This run uses the ASAP7 PDK with modified .lib files. The gates' delay, capacitance and power values were changed, so the results differ from those of the original ASAP7. The other PDK files (.lef, .gds, wire RC) are unchanged.

--- src/rtl/div_pkg.sv ---
// Shared types and constants for the sequential signed divider.
// Build option: DIV_EARLY_EXIT_EN (see seq_divider).
package div_pkg;

  localparam int unsigned DIV_WIDTH = 32;
  localparam int unsigned DIV_ITERS = DIV_WIDTH;
  localparam int unsigned DIV_CNT_W = $clog2(DIV_WIDTH + 1);

  typedef enum logic [2:0] {
    StIdle,
    StRun,
    StFix,
    StDone,
    StZero
  } div_state_e;

endpackage

--- src/rtl/div_step.sv ---
// One combinational restoring-division step: shift {rem,quo} left, trial-subtract divisor.
module div_step #(
  parameter int unsigned WIDTH = 32
) (
  input  logic [WIDTH-1:0] rem,
  input  logic [WIDTH-1:0] quo,
  input  logic [WIDTH:0]   divisor,
  output logic [WIDTH-1:0] rem_next,
  output logic [WIDTH-1:0] quo_next
);

  logic [WIDTH:0] rem_sh;
  logic [WIDTH:0] trial;

  // rem < divisor <= 2^(WIDTH-1), so rem_sh fits and trial's MSB is a true sign bit.
  always_comb begin
    rem_sh   = {rem, quo[WIDTH-1]};
    trial    = rem_sh - divisor;
    quo_next = {quo[WIDTH-2:0], ~trial[WIDTH]};
    rem_next = trial[WIDTH] ? rem_sh[WIDTH-1:0] : trial[WIDTH-1:0];
  end

endmodule

--- src/rtl/seq_divider.sv ---
// Multicycle signed divider (MIPS DIV semantics): quotient on lo, remainder on hi.
// Build option: define DIV_EARLY_EXIT_EN to skip the loop when |a| < |b|.
module seq_divider
  import div_pkg::*;
#(
  parameter int unsigned WIDTH = DIV_ITERS
) (
  input  logic             clk,
  input  logic             reset,
  input  logic             start,
  input  logic [WIDTH-1:0] a,
  input  logic [WIDTH-1:0] b,
  output logic [WIDTH-1:0] hi,
  output logic [WIDTH-1:0] lo,
  output logic             ready,
  output logic             div_zero,
  output logic             busy
);

  localparam int unsigned CntW = $clog2(WIDTH + 1);

  div_state_e state_q, state_d;

  logic [CntW-1:0]  cnt_q;
  logic [WIDTH-1:0] rem_q, quo_q, rem_nx, quo_nx;
  logic [WIDTH:0]   dvs_q;
  logic             neg_quo_q, neg_rem_q;
  logic [WIDTH-1:0] hi_q, lo_q;

  logic [WIDTH:0]   mag_a, mag_b;
  logic             b_zero, early, accept;
  logic             unused_mag_msb;

  // Magnitudes are taken in WIDTH+1 bits so that |0x80000000| survives.
  always_comb begin
    mag_a  = a[WIDTH-1] ? -{a[WIDTH-1], a} : {1'b0, a};
    mag_b  = b[WIDTH-1] ? -{b[WIDTH-1], b} : {1'b0, b};
    b_zero = (b == '0);
    accept = (state_q == StIdle) && start;
`ifdef DIV_EARLY_EXIT_EN
    early  = (mag_a < mag_b);
`else
    early  = 1'b0;
`endif
  end

  assign unused_mag_msb = mag_a[WIDTH];

  div_step #(
    .WIDTH (WIDTH)
  ) u_step (
    .rem      (rem_q),
    .quo      (quo_q),
    .divisor  (dvs_q),
    .rem_next (rem_nx),
    .quo_next (quo_nx)
  );

  always_ff @(posedge clk or negedge reset) begin
    if (!reset) begin
      state_q <= StIdle;
    end else begin
      state_q <= state_d;
    end
  end

  always_comb begin
    state_d = state_q;
    unique case (state_q)
      StIdle: begin
        if (start) begin
          if (b_zero)     state_d = StZero;
          else if (early) state_d = StFix;
          else            state_d = StRun;
        end
      end
      StRun:   if (cnt_q == CntW'(WIDTH - 1)) state_d = StFix;
      StFix:   state_d = StDone;
      StDone:  state_d = StIdle;
      StZero:  state_d = StIdle;
      default: state_d = StIdle;
    endcase
  end

  always_ff @(posedge clk or negedge reset) begin
    if (!reset) begin
      cnt_q     <= '0;
      rem_q     <= '0;
      quo_q     <= '0;
      dvs_q     <= '0;
      neg_quo_q <= 1'b0;
      neg_rem_q <= 1'b0;
      hi_q      <= '0;
      lo_q      <= '0;
    end else begin
      if (accept && !b_zero) begin
        cnt_q     <= '0;
        rem_q     <= early ? mag_a[WIDTH-1:0] : '0;
        quo_q     <= early ? '0 : mag_a[WIDTH-1:0];
        dvs_q     <= mag_b;
        neg_quo_q <= a[WIDTH-1] ^ b[WIDTH-1];
        neg_rem_q <= a[WIDTH-1];
      end else if (state_q == StRun) begin
        cnt_q <= cnt_q + 1'b1;
        rem_q <= rem_nx;
        quo_q <= quo_nx;
      end else if (state_q == StFix) begin
        lo_q <= neg_quo_q ? -quo_q : quo_q;
        hi_q <= neg_rem_q ? -rem_q : rem_q;
      end
    end
  end

  always_comb begin
    hi       = hi_q;
    lo       = lo_q;
    ready    = (state_q == StDone) || (state_q == StZero);
    div_zero = (state_q == StZero);
    busy     = (state_q != StIdle);
  end

endmodule

--- config.mk ---
export PLATFORM = asap7
export DESIGN_NAME = seq_divider
export DESIGN_NICKNAME = d
export VERILOG_FILES = /design/src/rtl/div_pkg.sv /design/src/rtl/div_step.sv /design/src/rtl/seq_divider.sv
export SDC_FILE = /design/constraint.sdc
export NUM_CORES = 1
export LEC_CHECK = 0
export ABC_AREA = 1
export BUFFER_PORTS_ARGS = -buffer_cell BUFx2_ASAP7_75t_R
export CORE_AREA = 2.5 2.5 29.7 29.9
export CORNER = WC
export CTS_CLUSTER_SIZE = 25
export DETAILED_ROUTE_END_ITERATION = 16
export DIE_AREA = 0 0 32.2 32.4
export HOLD_SLACK_MARGIN = 12.0
export PLACE_DENSITY = 0.55
export SYNTH_ARGS = -nofsm -noshare
export SYNTH_HDL_FRONTEND = slang
export SYNTH_SLANG_ARGS = --single-unit
export WC_NLDM_LIB_FILES = /design/modified/asap7sc7p5t_AO_RVT_SS_nldm_211120.lib /design/modified/asap7sc7p5t_INVBUF_RVT_SS_nldm_220122.lib /design/modified/asap7sc7p5t_OA_RVT_SS_nldm_211120.lib /design/modified/asap7sc7p5t_SIMPLE_RVT_SS_nldm_211120.lib /design/modified/asap7sc7p5t_SEQ_RVT_SS_nldm_220123.lib
--- constraint.sdc ---
# times in ps, capacitances in fF
create_clock -name clk -period 1530 [get_ports clk]
set_input_delay 76.5 -clock clk [delete_from_list [all_inputs] [get_ports clk]]
set_output_delay 76.5 -clock clk [all_outputs]
set_load 3 [all_outputs]
--- asap7_excerpts/config.mk ---
# Some lines of asap7/config.mk
# The design's config.mk overrides what is set with ?=.
export DONT_USE_CELLS          = *x1p*_ASAP7* *xp*_ASAP7*
export DONT_USE_CELLS          += SDF* ICG*
export IO_PLACER_H             ?= M4
export IO_PLACER_V             ?= M5
export MIN_ROUTING_LAYER       ?= M2
export MIN_CLK_ROUTING_LAYER   ?= M4
export MAX_ROUTING_LAYER       ?= M7
--- asap7_excerpts/tech.lef ---
# Some lines of asap7/lef/asap7_tech_1x_201209.lef
LAYER M1
  TYPE ROUTING ;
  DIRECTION VERTICAL ;
  PITCH 0.036 ;
  WIDTH 0.018 ;
END M1
LAYER M2
  TYPE ROUTING ;
  DIRECTION HORIZONTAL ;
  WIDTH 0.018 ;
  PITCH 0.045 0.036 ;
END M2
LAYER M3
  TYPE ROUTING ;
  DIRECTION VERTICAL ;
  PITCH 0.036 ;
  WIDTH 0.018 ;
END M3
LAYER M4
  TYPE ROUTING ;
  DIRECTION HORIZONTAL ;
  PITCH 0.048 ;
  WIDTH 0.024 ;
END M4
LAYER M5
  TYPE ROUTING ;
  DIRECTION VERTICAL ;
  PITCH 0.048 ;
  WIDTH 0.024 ;
END M5
LAYER M6
  TYPE ROUTING ;
  DIRECTION HORIZONTAL ;
  PITCH 0.064 ;
  WIDTH 0.032 ;
END M6
LAYER M7
  TYPE ROUTING ;
  DIRECTION VERTICAL ;
  PITCH 0.064 ;
  WIDTH 0.032 ;
  TYPE ROUTING ;
  DIRECTION VERTICAL ;
END M7
# Some lines of asap7/lef/asap7sc7p5t_28_R_1x_220121a.lef
SITE asap7sc7p5t
  CLASS CORE ;
  SIZE 0.054 BY 0.270 ;
END asap7sc7p5t
--- asap7_excerpts/setRC.tcl ---
# Some lines of asap7/setRC.tcl
# Resistance in kohm and capacitance in fF, per um of wire. Final timing uses extracted values instead.
set_layer_rc -layer M2 -resistance 4.62311E-02 -capacitance 1.84542E-01
set_layer_rc -layer M3 -resistance 3.63251E-02 -capacitance 1.53955E-01
set_layer_rc -layer M4 -resistance 2.03083E-02 -capacitance 1.89434E-01
set_layer_rc -layer M5 -resistance 1.93005E-02 -capacitance 1.71593E-01
set_layer_rc -layer M6 -resistance 1.18619E-02 -capacitance 1.76146E-01
set_layer_rc -layer M7 -resistance 1.25311E-02 -capacitance 1.47030E-01
set_wire_rc -signal -resistance 3.23151E-02 -capacitance 1.73323E-01
set_wire_rc -clock -resistance 5.13971E-02 -capacitance 1.44549E-01
--- asap7_excerpts/modified/cells.lib ---
/* modified .lib (not the original values) */
/* An excerpt, not the whole library; the values are the modified ones that the flow read. Cells:
   for some kinds of gate, the type with the most instances after synthesis. It also covers part of
   the worst setup path after synthesis. Delay tables are given for some arcs of that path, cut to
   the rows and columns near its slews and loads. Where several tables fit an arc's edges, the
   slowest sets its delay; tables that set no delay on this path are left out. The other tables are
   samples, cut to their first index points. Units and nominal conditions, the same in each file,
   are given once. Other cells, attributes and tables are omitted. */
/* /design/modified/asap7sc7p5t_AO_RVT_SS_nldm_211120.lib (modified) */
library (asap7sc7p5t_AO_RVT_SS_nldm_211120) {
  delay_model : table_lookup;
  capacitive_load_unit (1,ff);
  leakage_power_unit : "1pW";
  time_unit : "1ps";
  voltage_unit : "1V";
  nom_voltage : 0.63;
  lu_table_template (delay_template_7x7_x1) {
    variable_1 : input_net_transition;
    variable_2 : total_output_net_capacitance;
  }
  cell (AO21x1_ASAP7_75t_R) {
    area : 0.08748;
    leakage_power () {
      value : 877.564;
    }
    pin (Y) {
      direction : output;
      function : "(A1 * A2) + (B)";
      max_capacitance : 46.08;
    }
    pin (A1) {
      direction : input;
      capacitance : 0.529941;
    }
    pin (A2) {
      direction : input;
      capacitance : 0.5441;
    }
    pin (B) {
      direction : input;
      capacitance : 0.545015;
    }
  }
  cell (AOI21x1_ASAP7_75t_R) {
    area : 0.11664;
    pin (Y) {
      direction : output;
      function : "(!A1 * !B) + (!A2 * !B)";
      max_capacitance : 23.04;
      timing () {
        related_pin : "A2";
        timing_sense : negative_unate;
        timing_type : combinational;
        cell_rise (delay_template_7x7_x1) {
          index_1 ("10, 20, 40, 80");
          index_2 ("2.88, 5.76");
          values ( \
            "31.2622, 50.2429", \
            "33.9884, 52.989", \
            "39.2273, 58.2366", \
            "48.3028, 68.9654" \
          );
        }
      }
    }
    pin (A1) {
      direction : input;
      capacitance : 1.06033;
    }
    pin (A2) {
      direction : input;
      capacitance : 0.911913;
    }
    pin (B) {
      direction : input;
      capacitance : 1.09834;
    }
  }
}
/* /design/modified/asap7sc7p5t_INVBUF_RVT_SS_nldm_220122.lib (modified) */
library (asap7sc7p5t_INVBUF_RVT_SS_nldm_211120) {
  lu_table_template (delay_template_7x7_x1) {
    variable_1 : input_net_transition;
    variable_2 : total_output_net_capacitance;
  }
  cell (BUFx2_ASAP7_75t_R) {
    area : 0.0729;
    leakage_power () {
      value : 886.373;
    }
    pin (Y) {
      direction : output;
      function : "A";
      max_capacitance : 92.16;
      timing () {
        related_pin : "A";
        timing_sense : positive_unate;
        timing_type : combinational;
        cell_fall (delay_template_7x7_x1) {
          index_1 ("10, 20, 40");
          index_2 ("1.44, 2.88, 5.76");
          values ( \
            "33.1567, 38.3911, 47.3303", \
            "37.243, 42.4959, 51.4231", \
            "45.1878, 50.4494, 59.3412" \
          );
        }
      }
    }
    pin (A) {
      direction : input;
      capacitance : 0.379875;
    }
  }
  cell (INVx1_ASAP7_75t_R) {
    area : 0.04374;
    leakage_power () {
      value : 487.939;
    }
    pin (Y) {
      direction : output;
      function : "!A";
      max_capacitance : 46.08;
      timing () {
        related_pin : "A";
        timing_sense : negative_unate;
        timing_type : combinational;
        cell_rise (delay_template_7x7_x1) {
          index_1 ("20, 40, 80");
          index_2 ("1.44, 2.88, 5.76");
          values ( \
            "21.2305, 31.0745, 50.5656", \
            "28.4358, 39.1201, 58.6676", \
            "38.1616, 52.9194, 74.7708" \
          );
        }
      }
    }
    pin (A) {
      direction : input;
      capacitance : 0.439862;
    }
  }
}
/* /design/modified/asap7sc7p5t_OA_RVT_SS_nldm_211120.lib (modified) */
library (asap7sc7p5t_OA_RVT_SS_nldm_211120) {
  lu_table_template (delay_template_7x7_x1) {
    variable_1 : input_net_transition;
    variable_2 : total_output_net_capacitance;
  }
  power_lut_template (power_template_7x7_x1) {
    variable_1 : input_transition_time;
    variable_2 : total_output_net_capacitance;
  }
  cell (OAI21x1_ASAP7_75t_R) {
    area : 0.11664;
    leakage_power () {
      value : 916.421;
    }
    pin (Y) {
      direction : output;
      function : "(!A1 * !A2) + (!B)";
      max_capacitance : 46.08;
      timing () {
        related_pin : "A1";
        timing_sense : negative_unate;
        timing_type : combinational;
        cell_fall (delay_template_7x7_x1) {
          index_1 ("20, 40, 80");
          index_2 ("1.44, 2.88");
          values ( \
            "12.7235, 17.2938", \
            "15.6835, 20.8827", \
            "20.171, 26.5366" \
          );
        }
      }
      internal_power () {
        related_pin : "B";
        when : "(!A1 * A2)";
        rise_power (power_template_7x7_x1) {
          index_1 ("5, 10");
          index_2 ("0.72, 1.44, 2.88");
          values ( \
            "0.239488, 0.242484, 0.245114", \
            "0.235231, 0.238221, 0.24246" \
          );
        }
      }
    }
    pin (A1) {
      direction : input;
      capacitance : 1.15163;
    }
    pin (A2) {
      direction : input;
      capacitance : 0.979291;
    }
    pin (B) {
      direction : input;
      capacitance : 1.30767;
    }
  }
}
/* /design/modified/asap7sc7p5t_SIMPLE_RVT_SS_nldm_211120.lib (modified) */
library (asap7sc7p5t_SIMPLE_RVT_SS_nldm_211120) {
  lu_table_template (delay_template_7x7_x1) {
    variable_1 : input_net_transition;
    variable_2 : total_output_net_capacitance;
  }
  power_lut_template (power_template_7x7_x1) {
    variable_1 : input_transition_time;
    variable_2 : total_output_net_capacitance;
  }
  cell (AND3x1_ASAP7_75t_R) {
    area : 0.08748;
    leakage_power () {
      value : 1055.46;
    }
    pin (Y) {
      direction : output;
      function : "(A * B * C)";
      max_capacitance : 46.08;
      timing () {
        related_pin : "A";
        timing_sense : positive_unate;
        timing_type : combinational;
        cell_rise (delay_template_7x7_x1) {
          index_1 ("5, 10");
          index_2 ("0.72, 1.44");
          values ( \
            "33.9811, 40.1628", \
            "35.2638, 41.4091" \
          );
        }
      }
    }
    pin (A) {
      direction : input;
      capacitance : 0.438934;
    }
    pin (B) {
      direction : input;
      capacitance : 0.408906;
    }
    pin (C) {
      direction : input;
      capacitance : 0.408274;
    }
  }
  cell (FAx1_ASAP7_75t_R) {
    area : 0.20412;
    pin (CON) {
      direction : output;
      function : "(!A * !B) + (!A * !CI) + (!B * !CI)";
      max_capacitance : 46.08;
      timing () {
        related_pin : "A";
        timing_sense : negative_unate;
        timing_type : combinational;
        when : "(!B * CI)";
        cell_fall (delay_template_7x7_x1) {
          index_1 ("20, 40, 80");
          index_2 ("1.44, 2.88");
          values ( \
            "35.6457, 50.0098", \
            "41.7775, 56.1141", \
            "52.2042, 67.9671" \
          );
        }
      }
    }
    pin (SN) {
      direction : output;
      function : "(A * B * !CI) + (A * !B * CI) + (!A * B * CI) + (!A * !B * !CI)";
      max_capacitance : 46.08;
    }
    pin (A) {
      direction : input;
      capacitance : 1.81593;
    }
    pin (B) {
      direction : input;
      capacitance : 1.98695;
    }
    pin (CI) {
      direction : input;
      capacitance : 1.50779;
    }
  }
  cell (MAJx2_ASAP7_75t_R) {
    area : 0.13122;
    leakage_power () {
      value : 1533.67;
    }
    pin (Y) {
      direction : output;
      function : "(A * B) + (A * C) + (B * C)";
      max_capacitance : 92.16;
    }
    pin (A) {
      direction : input;
      capacitance : 0.60035;
    }
    pin (B) {
      direction : input;
      capacitance : 1.12993;
    }
    pin (C) {
      direction : input;
      capacitance : 0.953231;
    }
  }
  cell (NAND2x1_ASAP7_75t_R) {
    area : 0.08748;
    leakage_power () {
      value : 632.338;
    }
    pin (Y) {
      direction : output;
      function : "(!A) + (!B)";
      max_capacitance : 46.08;
      timing () {
        related_pin : "A";
        timing_sense : negative_unate;
        timing_type : combinational;
        cell_rise (delay_template_7x7_x1) {
          index_1 ("5, 10, 20");
          index_2 ("0.72, 1.44");
          values ( \
            "13.2847, 17.497", \
            "14.7439, 18.9924", \
            "17.8835, 22.1063" \
          );
        }
      }
      internal_power () {
        related_pin : "B";
        rise_power (power_template_7x7_x1) {
          index_1 ("5, 10");
          index_2 ("0.72, 1.44");
          values ( \
            "0.190446, 0.196403", \
            "0.182624, 0.190083" \
          );
        }
      }
    }
    pin (A) {
      direction : input;
      capacitance : 0.980393;
    }
    pin (B) {
      direction : input;
      capacitance : 0.979911;
    }
  }
  cell (NOR2x1_ASAP7_75t_R) {
    area : 0.08748;
    leakage_power () {
      value : 946.771;
    }
    pin (Y) {
      direction : output;
      function : "(!A * !B)";
      max_capacitance : 46.08;
    }
    pin (A) {
      direction : input;
      capacitance : 0.78037;
    }
    pin (B) {
      direction : input;
      capacitance : 0.793193;
    }
  }
  cell (NOR3x2_ASAP7_75t_R) {
    area : 0.2916;
    pin (Y) {
      direction : output;
      function : "(!A * !B * !C)";
      max_capacitance : 92.16;
      timing () {
        related_pin : "A";
        timing_sense : negative_unate;
        timing_type : combinational;
        cell_fall (delay_template_7x7_x1) {
          index_1 ("80, 160");
          index_2 ("5.76, 11.52");
          values ( \
            "47.964, 64.278", \
            "66.1618, 88.4794" \
          );
        }
      }
    }
    pin (A) {
      direction : input;
      capacitance : 2.07786;
    }
    pin (B) {
      direction : input;
      capacitance : 2.02254;
    }
    pin (C) {
      direction : input;
      capacitance : 1.85937;
    }
  }
  cell (OR3x1_ASAP7_75t_R) {
    area : 0.08748;
    leakage_power () {
      value : 841.218;
    }
    pin (Y) {
      direction : output;
      function : "(A) + (B) + (C)";
      max_capacitance : 46.08;
      timing () {
        related_pin : "A";
        timing_sense : positive_unate;
        timing_type : combinational;
        cell_rise (delay_template_7x7_x1) {
          index_1 ("5, 10");
          index_2 ("0.72, 1.44");
          values ( \
            "12.898, 16.1656", \
            "14.0673, 17.3509" \
          );
        }
      }
    }
    pin (A) {
      direction : input;
      capacitance : 0.510736;
    }
    pin (B) {
      direction : input;
      capacitance : 0.47514;
    }
    pin (C) {
      direction : input;
      capacitance : 0.475624;
    }
  }
  cell (TIEHIx1_ASAP7_75t_R) {
    area : 0.04374;
    leakage_power () {
      value : 0.880246;
    }
    pin (H) {
      direction : output;
      function : "1";
    }
  }
  cell (XOR2x2_ASAP7_75t_R) {
    area : 0.16038;
    leakage_power () {
      value : 1843.26;
    }
    pin (Y) {
      direction : output;
      function : "(A * !B) + (!A * B)";
      max_capacitance : 92.16;
      timing () {
        related_pin : "A";
        timing_sense : positive_unate;
        timing_type : combinational;
        when : "!B";
        cell_rise (delay_template_7x7_x1) {
          index_1 ("5, 10");
          index_2 ("1.44, 2.88");
          values ( \
            "33.6925, 39.92", \
            "35.1781, 41.3923" \
          );
        }
      }
    }
    pin (A) {
      direction : input;
      capacitance : 0.923508;
    }
    pin (B) {
      direction : input;
      capacitance : 0.98226;
    }
  }
}
/* /design/modified/asap7sc7p5t_SEQ_RVT_SS_nldm_220123.lib (modified) */
library (asap7sc7p5t_SEQ_RVT_SS_nldm_220123) {
  lu_table_template (delay_template_7x7) {
    variable_1 : input_net_transition;
    variable_2 : total_output_net_capacitance;
  }
  power_lut_template (passive_power_template_7x1) {
    variable_1 : input_transition_time;
  }
  cell (DFFASRHQNx1_ASAP7_75t_R) {
    area : 0.37908;
    leakage_power () {
      value : 3483.82;
    }
    pin (QN) {
      direction : output;
      function : "IQN";
      max_capacitance : 46.08;
      timing () {
        related_pin : "CLK";
        timing_sense : non_unate;
        timing_type : rising_edge;
        cell_fall (delay_template_7x7) {
          index_1 ("5, 10");
          index_2 ("0.72, 1.44");
          values ( \
            "79.5418, 88.8014", \
            "81.3556, 90.6361" \
          );
        }
      }
    }
    pin (CLK) {
      direction : input;
      capacitance : 0.425302;
      internal_power () {
        when : "(!D * !RESETN * !SETN * !QN)";
        rise_power (passive_power_template_7x1) {
          index_1 ("5, 10, 20");
          values ( \
            "0.159201, 0.158022, 0.156155" \
          );
        }
      }
    }
    pin (D) {
      direction : input;
      capacitance : 0.517255;
    }
    pin (RESETN) {
      direction : input;
      capacitance : 0.689944;
    }
    pin (SETN) {
      direction : input;
      capacitance : 1.00588;
    }
    ff (IQN,IQNN) {
      clear : "!SETN";
      clocked_on : "CLK";
      next_state : "!D";
      preset : "!RESETN";
    }
  }
}
# results with the modified .lib
# Yosys cells after proc, flatten, opt, wreduce, memory -nomap -nowiden
# Index checks and enable logic that the tools add are counted.
word_totals:
  reg_bits: 172
  inputBits: 67
  out_inout_bits: 67
  wordCells: 51
classes:
  n_addsub: 6
  n_eq_ne: 7
  mux: 15
  n_bitwise: 4
  n_reduce_logical: 10
ops:
  columns: ["cell", "n"]
  rows:
  - ["32-bit 2-to-1 mux", 8]
  - ["32-bit negator", 3]
  - ["33-bit 2-to-1 mux", 1]
  - ["33-bit negator", 1]
  - ["33-bit subtractor", 1]
  - ["32-bit zero test", 1]
  - ["6-bit 2-to-1 mux", 2]
  - ["3-bit 2-to-1 mux", 3]
  - ["3-bit one-hot mux with 3 select lines", 1]
  - ["6-bit by 1-bit adder with 6-bit output, second input constant", 1]
  - ["3-bit by 2-bit == test with 1-bit output, second input constant", 2]
  - ["6-bit by 5-bit == test with 1-bit output, second input constant", 1]
  - ["2-bit != test, second input constant", 2]
  - ["3-bit by 1-bit == test with 1-bit output, second input constant", 1]
  - ["3-bit == test, second input constant", 1]
  - ["3-bit zero test", 1]
  - ["1-bit NOT", 3]
  - ["3-bit AND reduction", 1]
  - ["3-bit nonzero test", 1]
  - ["1-bit logical AND", 2]
  - ["2-bit AND reduction", 1]
  - ["2-bit nonzero test", 1]
  - ["1-bit zero test", 1]
  - ["1-bit logical OR", 1]
  - ["1-bit XOR", 1]

# Longest topological paths before layout
logic_depth:
  depth_word: 5
  ltp_mapped: 16
  mapped_depth_nobuf: 14

# Modules after synthesis
# A second synthesis with hierarchy kept.
hier_totals:
  cells_unflattened: 2161
  hier_area_um2: 250.149
modules_own_cells:
  columns: ["mod", "n_inst", "cells_per_inst", "area_per_inst_um2", "seq_area_each_um2"]
  rows:
  - ["seq_divider", 1, 1548, 189.073, 64.823]
  - ["div_step", 1, 613, 61.076, 0.000]

# Worst setup path before layout
# No wires, ideal clock.
synth_path:
  path_kind: "register to register"
  start: "register rem_q[0]"
  end: "register rem_q[7]"
  setup_time_ps: 36.8
  arrival_time_ps: 562.8
  required_ps: 1493.2
  path_slack_ps: 930.4
  stages_incl_launch_ff: 14
  n_path_buf: 2
  synth_period_minus_slack_ps: 599.6
  cell_sequence: "DFFASRHQNx1 > BUFx2 > INVx1 > FAx1 > AOI21x1 > OAI21x1 > NOR2x1 > OAI21x1 > AOI21x1 > NOR3x2 > NOR2x2 > BUFx12f > OAI21x1 > OAI21x1"
synth_between:
  elab_chain_len: 4
synth_rtl:
  columns: ["item", "line", "rtl"]
  rows:
  - ["from (decl)", "seq_divider.sv:25", "logic [WIDTH-1:0] rem_q, quo_q, rem_nx, quo_nx;"]
  - ["from (signal assigned)", "seq_divider.sv:98", "rem_q <= early ? mag_a[WIDTH-1:0] : '0;"]
  - ["from (signal assigned)", "seq_divider.sv:105", "rem_q <= rem_nx;"]
  - ["33-bit subtractor", "div_step.sv:18", "trial = rem_sh - divisor;"]
  - ["32-bit 2-to-1 mux", "div_step.sv:20", "rem_next = trial[WIDTH] ? rem_sh[WIDTH-1:0] : trial[WIDTH-1:0];"]
  - ["32-bit 2-to-1 mux", "seq_divider.sv:103", "end else if (state_q == StRun) begin"]
  - ["32-bit 2-to-1 mux", "seq_divider.sv:96", "if (accept && !b_zero) begin"]
# No other way between the ends. The select of a mux whose other input is x is not followed.
# A chain may end at the register's enable or synchronous reset.

# Worst setup path in the final report
layout_path:
  start: "register rem_q[0]"
  end: "register rem_q[26]"
# The elaborated chain is that of the path after synthesis.

# The excerpt's cells in the synthesized netlist
synth_cells_by_type:
  columns: ["lib_cell", "n", "total_area_um2"]
  rows:
  - ["OAI21x1", 280, 32.659]
  - ["INVx1", 271, 11.854]
  - ["NAND2x1", 234, 20.470]
  - ["NOR2x1", 189, 16.534]
  - ["DFFASRHQNx1", 171, 64.823]
  - ["OR3x1", 131, 11.460]
  - ["XOR2x2", 97, 15.557]
  - ["BUFx2", 68, 4.957]
  - ["AO21x1", 60, 5.249]
  - ["AOI21x1", 35, 4.082]
  - ["AND3x1", 29, 2.537]
  - ["NOR3x2", 2, 0.583]
  - ["MAJx2", 2, 0.262]
  - ["FAx1", 1, 0.204]
  - ["TIEHIx1", 1, 0.044]
  - ["other types (22)", 314, 35.765]
  - ["total", 1885, 227.040]

# Slew, load and delay along the worst setup path after synthesis
# No wires, ideal clock.
synth_launch:
  path_kind: "register to register"
  launch_clk_at_ps: 0.0
synth_path_arcs:
  columns: ["lib_cell", "pins", "edges", "input_slew_ps", "fanout", "output_load_fF", "cell_delay_ps"]
  rows:
  - ["DFFASRHQNx1", "CLK to QN", "rise to fall", 0.0, 1, 0.38, 73.4]
  - ["BUFx2", "A to Y", "fall to fall", 30.1, 6, 4.42, 51.3]
  - ["INVx1", "A to Y", "fall to rise", 33.1, 4, 4.51, 47.4]
  - ["FAx1", "A to CON", "rise to fall", 73.7, 2, 1.50, 51.2]
  - ["AOI21x1", "B to Y", "fall to rise", 68.3, 3, 2.02, 42.6]
  - ["OAI21x1", "A1 to Y", "rise to fall", 54.4, 2, 1.70, 18.3]
  - ["NOR2x1", "A to Y", "fall to rise", 21.5, 3, 2.34, 28.7]
  - ["OAI21x1", "A2 to Y", "rise to fall", 39.5, 3, 2.80, 20.8]
  - ["AOI21x1", "A2 to Y", "fall to rise", 26.0, 4, 5.29, 51.5]
  - ["NOR3x2", "A to Y", "rise to fall", 88.4, 6, 6.48, 52.0]
  - ["NOR2x2", "B to Y", "fall to rise", 56.0, 8, 9.14, 51.7]
  - ["BUFx12f", "A to Y", "rise to rise", 76.2, 10, 9.79, 49.8]
  - ["OAI21x1", "A2 to Y", "rise to fall", 24.0, 1, 0.98, 12.0]
  - ["OAI21x1", "A2 to Y", "fall to rise", 17.9, 1, 0.52, 12.1]
synth_capture:
  arrival_time_ps: 562.8
  required_ps: 1493.2
  path_slack_ps: 930.4

# results with the modified .lib
==> run_results.csv <==
group,metric,value,unit
worst_setup_path,cp_max_fo,17,
clock_network,cts_max_path_buffers,2,
die,die_h,32.40,um
cells_and_area,final_cell_mix,"OAI21x1, INVx1, NAND2x1, NOR2x1",
die,ioPinCount,134,
global_route,grt_max_degree,68,
worst_setup_path,crit_path_top_delay_cell,"DFFASRHQNx1",
worst_setup_path,cp_top_family,"simple AND/OR/NAND/NOR gates",
worst_setup_path,critPathArrivalTime,824,ps
worst_setup_path,reg2regPathDepth,11,
worst_setup_path,crit_chain,"INVx1 -> FAx1 -> AOI21x1 -> OAI21x1 -> NOR2x1 -> OAI21x1 -> AOI21x1 -> NOR3x2 -> NOR2x2 -> NOR2x1 -> OAI21x1",
yosys,synth_top_area_frac,0.2855,
global_route,overflow,0,
routing,wl,5785,um
sta,maxSlewViolCount,0,
die,die-area,1043,sq um
place,io_buffers,133,
sta,maxSlewHeadroom,0.1268,
yosys,synth_area_per_cell,0.1204,sq um
global_route,grt_pass1_vias,14880,
routing,vias,16220,
yosys,synthFlopType,"DFFASRHQNx1",
routing,via_per_inst,6.825,
yosys,yosysUniqueCellTypes,37,
job,drv_cap,0,
hold_path,whs_path_depth,5,
cells_and_area,syn_to_final_growth,10.42,%
sta,rsz0062_at_grt,"false",
cells_and_area,layout_commonest_cell,"OAI21x1",
hold_path,hold_path_end,"quo_q[29]$_DFFE_PN0P_",
global_route,grt_use_total,0.06665,
worst_setup_path,crit_buf_inv,1,
sta,worst_slack,796.2,ps
worst_setup_path,required,1620,ps
sta,post-route-period-util,0.4796,
routing,dr.first_iter.drc_count,240,
routing,post_drt_wl_per_cell,2.434,um
yosys,ys_warn_count,1,
pwr,peakVddDrop,0.5676,mV
sta,tightest_slew,279.4,ps
pwr,p_leak,1987,nW
routing,firstDrtPassIters,5,
yosys,syn_inst,1885,
die,core.rowCount,100,
place,place_congestion,0.6077,
sta,setup_viol,0,
yosys,synth-seq-cells,171,
clock_network,post-cts-setup-buffers,0,
worst_setup_path,crit_path_start_kind,"flop",
hold_path,hold_path_class,"in -> reg",
sta,clock.fmax,1.363,GHz
worst_setup_path,crit_type,"reg -> reg",
routing,postRouteAntennaNets,0,
sta,finClkSkew,9.504,ps
worst_setup_path,r2r_slack,796,ps
yosys,netlist_top_cells_area,"DFFASRHQNx1, OAI21x1, NAND2x1",
sta,timing.setup.tns,0,ps
cells_and_area,layout-drive-gt1-share,0.2291,
cells_and_area,fillers,3647,
yosys,synth_area_leader_cell,"DFFASRHQNx1",
clock_network,ctsRootBufferMaster,"BUFx8",
clock_network,clkLatencyLatePin,125,ps
die,core,733.4,sq um
status,status,"finished, final reports clean",
pwr,p_per_area,792.8,nW/um^2
clock_network,cts_max_level,4,
die,initial_utilization,0.3096,
clock_network,clock-sinks,171,
hold_path,hp-start,"a[29]",
cells_and_area,final_core_util,0.3418,
place,post-place-ws,803.8,ps
worst_setup_path,timing.rr.start,"rem_q[0]$_DFFE_PN0P_",
yosys,syn-cell-area,227.0,sq um
routing,drcViolationCount,0,
die,fp.dieW,32.20,um
place,detailed_place_hpwl,4599,um
yosys,synth_seq_area_share,0.2855,
worst_setup_path,endpoint_kind,"flop",
worst_setup_path,cpPeakStageDelay,125,ps
clock_network,cts_tree,"done",
sta,fin_crit,733.8,ps
cells_and_area,nNetsFinal,2182,
cells_and_area,antenna_cells,0,
worst_setup_path,r2r_end,"rem_q[26]$_DFFE_PN0P_",
sta,hold_viol,0,
yosys,async_flop_share,1.000,
global_route,grt_pass1_wl,8632,um
clock_network,numCtsBuffers,17,
clock_network,clk_pin_slew_worst_paths,23,ps
worst_setup_path,cp_common_cell,"OAI21x1",
[cell families (layout without fill, tap and decap cells)]
| logic type | Yosys count | in the layout | share of synthesized area |
|---|---|---|---|
| buffers and inverters | 404 | 475 | 0.1074 |
| AO/OA/AOI/OAI | 445 | 445 | 0.2194 |
| XOR/XNOR | 122 | 122 | 0.08618 |
| flip-flops | 171 | 171 | 0.2855 |
| other | 1 | 171 | 0.0001927 |
| AND/OR/NAND/NOR | 739 | 739 | 0.2993 |
| adder cells (fa/ha/maj) | 3 | 3 | 0.002055 |
[worst max-delay path by stage]
stage | from | cells past startpoint | end
CTS | rem_q[0]$_DFFE_PN0P_ | 11 | rem_q[22]$_DFFE_PN0P_
finish | rem_q[0]$_DFFE_PN0P_ | 11 | rem_q[26]$_DFFE_PN0P_
global route | rem_q[0]$_DFFE_PN0P_ | 11 | rem_q[26]$_DFFE_PN0P_
detailed placement | rem_q[0]$_DFFE_PN0P_ | 11 | rem_q[25]$_DFFE_PN0P_
global placement | rem_q[0]$_DFFE_PN0P_ | 11 | rem_q[29]$_DFFE_PN0P_
floorplan | rem_q[0]$_DFFE_PN0P_ | 13 | rem_q[7]$_DFFE_PN0P_
[synth_stat cells, types with 2 or more instances]
library cell and n:
OA21x2 54, DFFASRHQNx1 171, NAND3x1 11, OR5x1 4
NAND2x1 234, BUFx4 2, BUFx4f 10, BUFx5 2
NOR3x2 2, BUFx2 68, NAND2x2 15, NOR2x1 189
NOR2x2 5, OAI22x1 15, AND2x2 15, OR3x1 131
INVx3 3, OAI21x1 280, NOR3x1 4, XNOR2x2 25
AO21x1 60, XOR2x2 97, AOI21x1 35, MAJx2 2
BUFx3 26, INVx2 3, BUFx12f 5, INVx1 271
AND3x1 29, OR4x1 35, BUFx6f 13, OR2x2 64
[worst min-delay path: cells and delay by family]
kind	cells	cell delay (ps)
AO/OA/AOI/OAI	2	22
buffers and inverters	2	46
AND/OR/NAND/NOR	1	23
[metal layers]
| layer | vias to the layer above | track usage | routed length, um | share of wire |
|---|---|---|---|---|
| M5 | 0 | 0.01518 | 143 | 0.025 |
| M2 | 9143 | 0.1405 | 2171 | 0.38 |
| M1 | 6267 | - | - | - |
| M7 | - | 0 | 0 | 0 |
| M6 | 0 | 0 | 0 | 0 |
| M4 | 111 | 0.02453 | 479 | 0.083 |
| M3 | 701 | 0.1424 | 2990 | 0.52 |
[what timing repair did]
item | CTS | global route
setup endpoints to repair | 0 | 0
hold endpoints to repair | 65 | 0
hold buffers | 19 | 0
[registers in the layout, summed over array words and instances, names as in the netlist]
name	flops
quo_q	32
cnt_q	6
dvs_q	32
rem_q	32
hi	32
lo	32
state_q	3
neg_rem_q	1
neg_quo_q	1
[area by class of cell]
cell class / instances / area [sq um] / share of cell area
clock buffer: 17 / 5.307 / 0.02117
sequential: 171 / 64.82 / 0.2586
tie: 171 / 7.480 / 0.02984
tap: 251 / 7.319 / 0.02920
timing repair buffer: 166 / 13.33 / 0.05316
clock inverter: 14 / 2.187 / 0.008724
multi-input combinational: 1309 / 137.8 / 0.5497
inverter: 278 / 12.45 / 0.04967
[power breakdown]
part / internal, W / switching, W / total (W)
combinational: 0.00000988 / 0.0000118 / 0.0000233
sequential: 0.0000504 / 0 / 0.0000508
clock: 0.0000794 / 0.0000453 / 0.000125
[stage by stage]
step                hold slack (ps)  instance area (sq um)  std cells   power [W]
finish                        22.10                  250.7       2377   0.0001987
global route                  13.95                  250.7       2377   0.0002058
CTS                           13.27                  250.7       2377   0.0002010
detailed placement            76.42                  241.7       2327  0.00007437
global placement              75.75                  241.7       2327  0.00007426
floorplan                     48.53                  234.5       2055  0.00006650
Note: power is estimated with default switching activity, not from simulation.
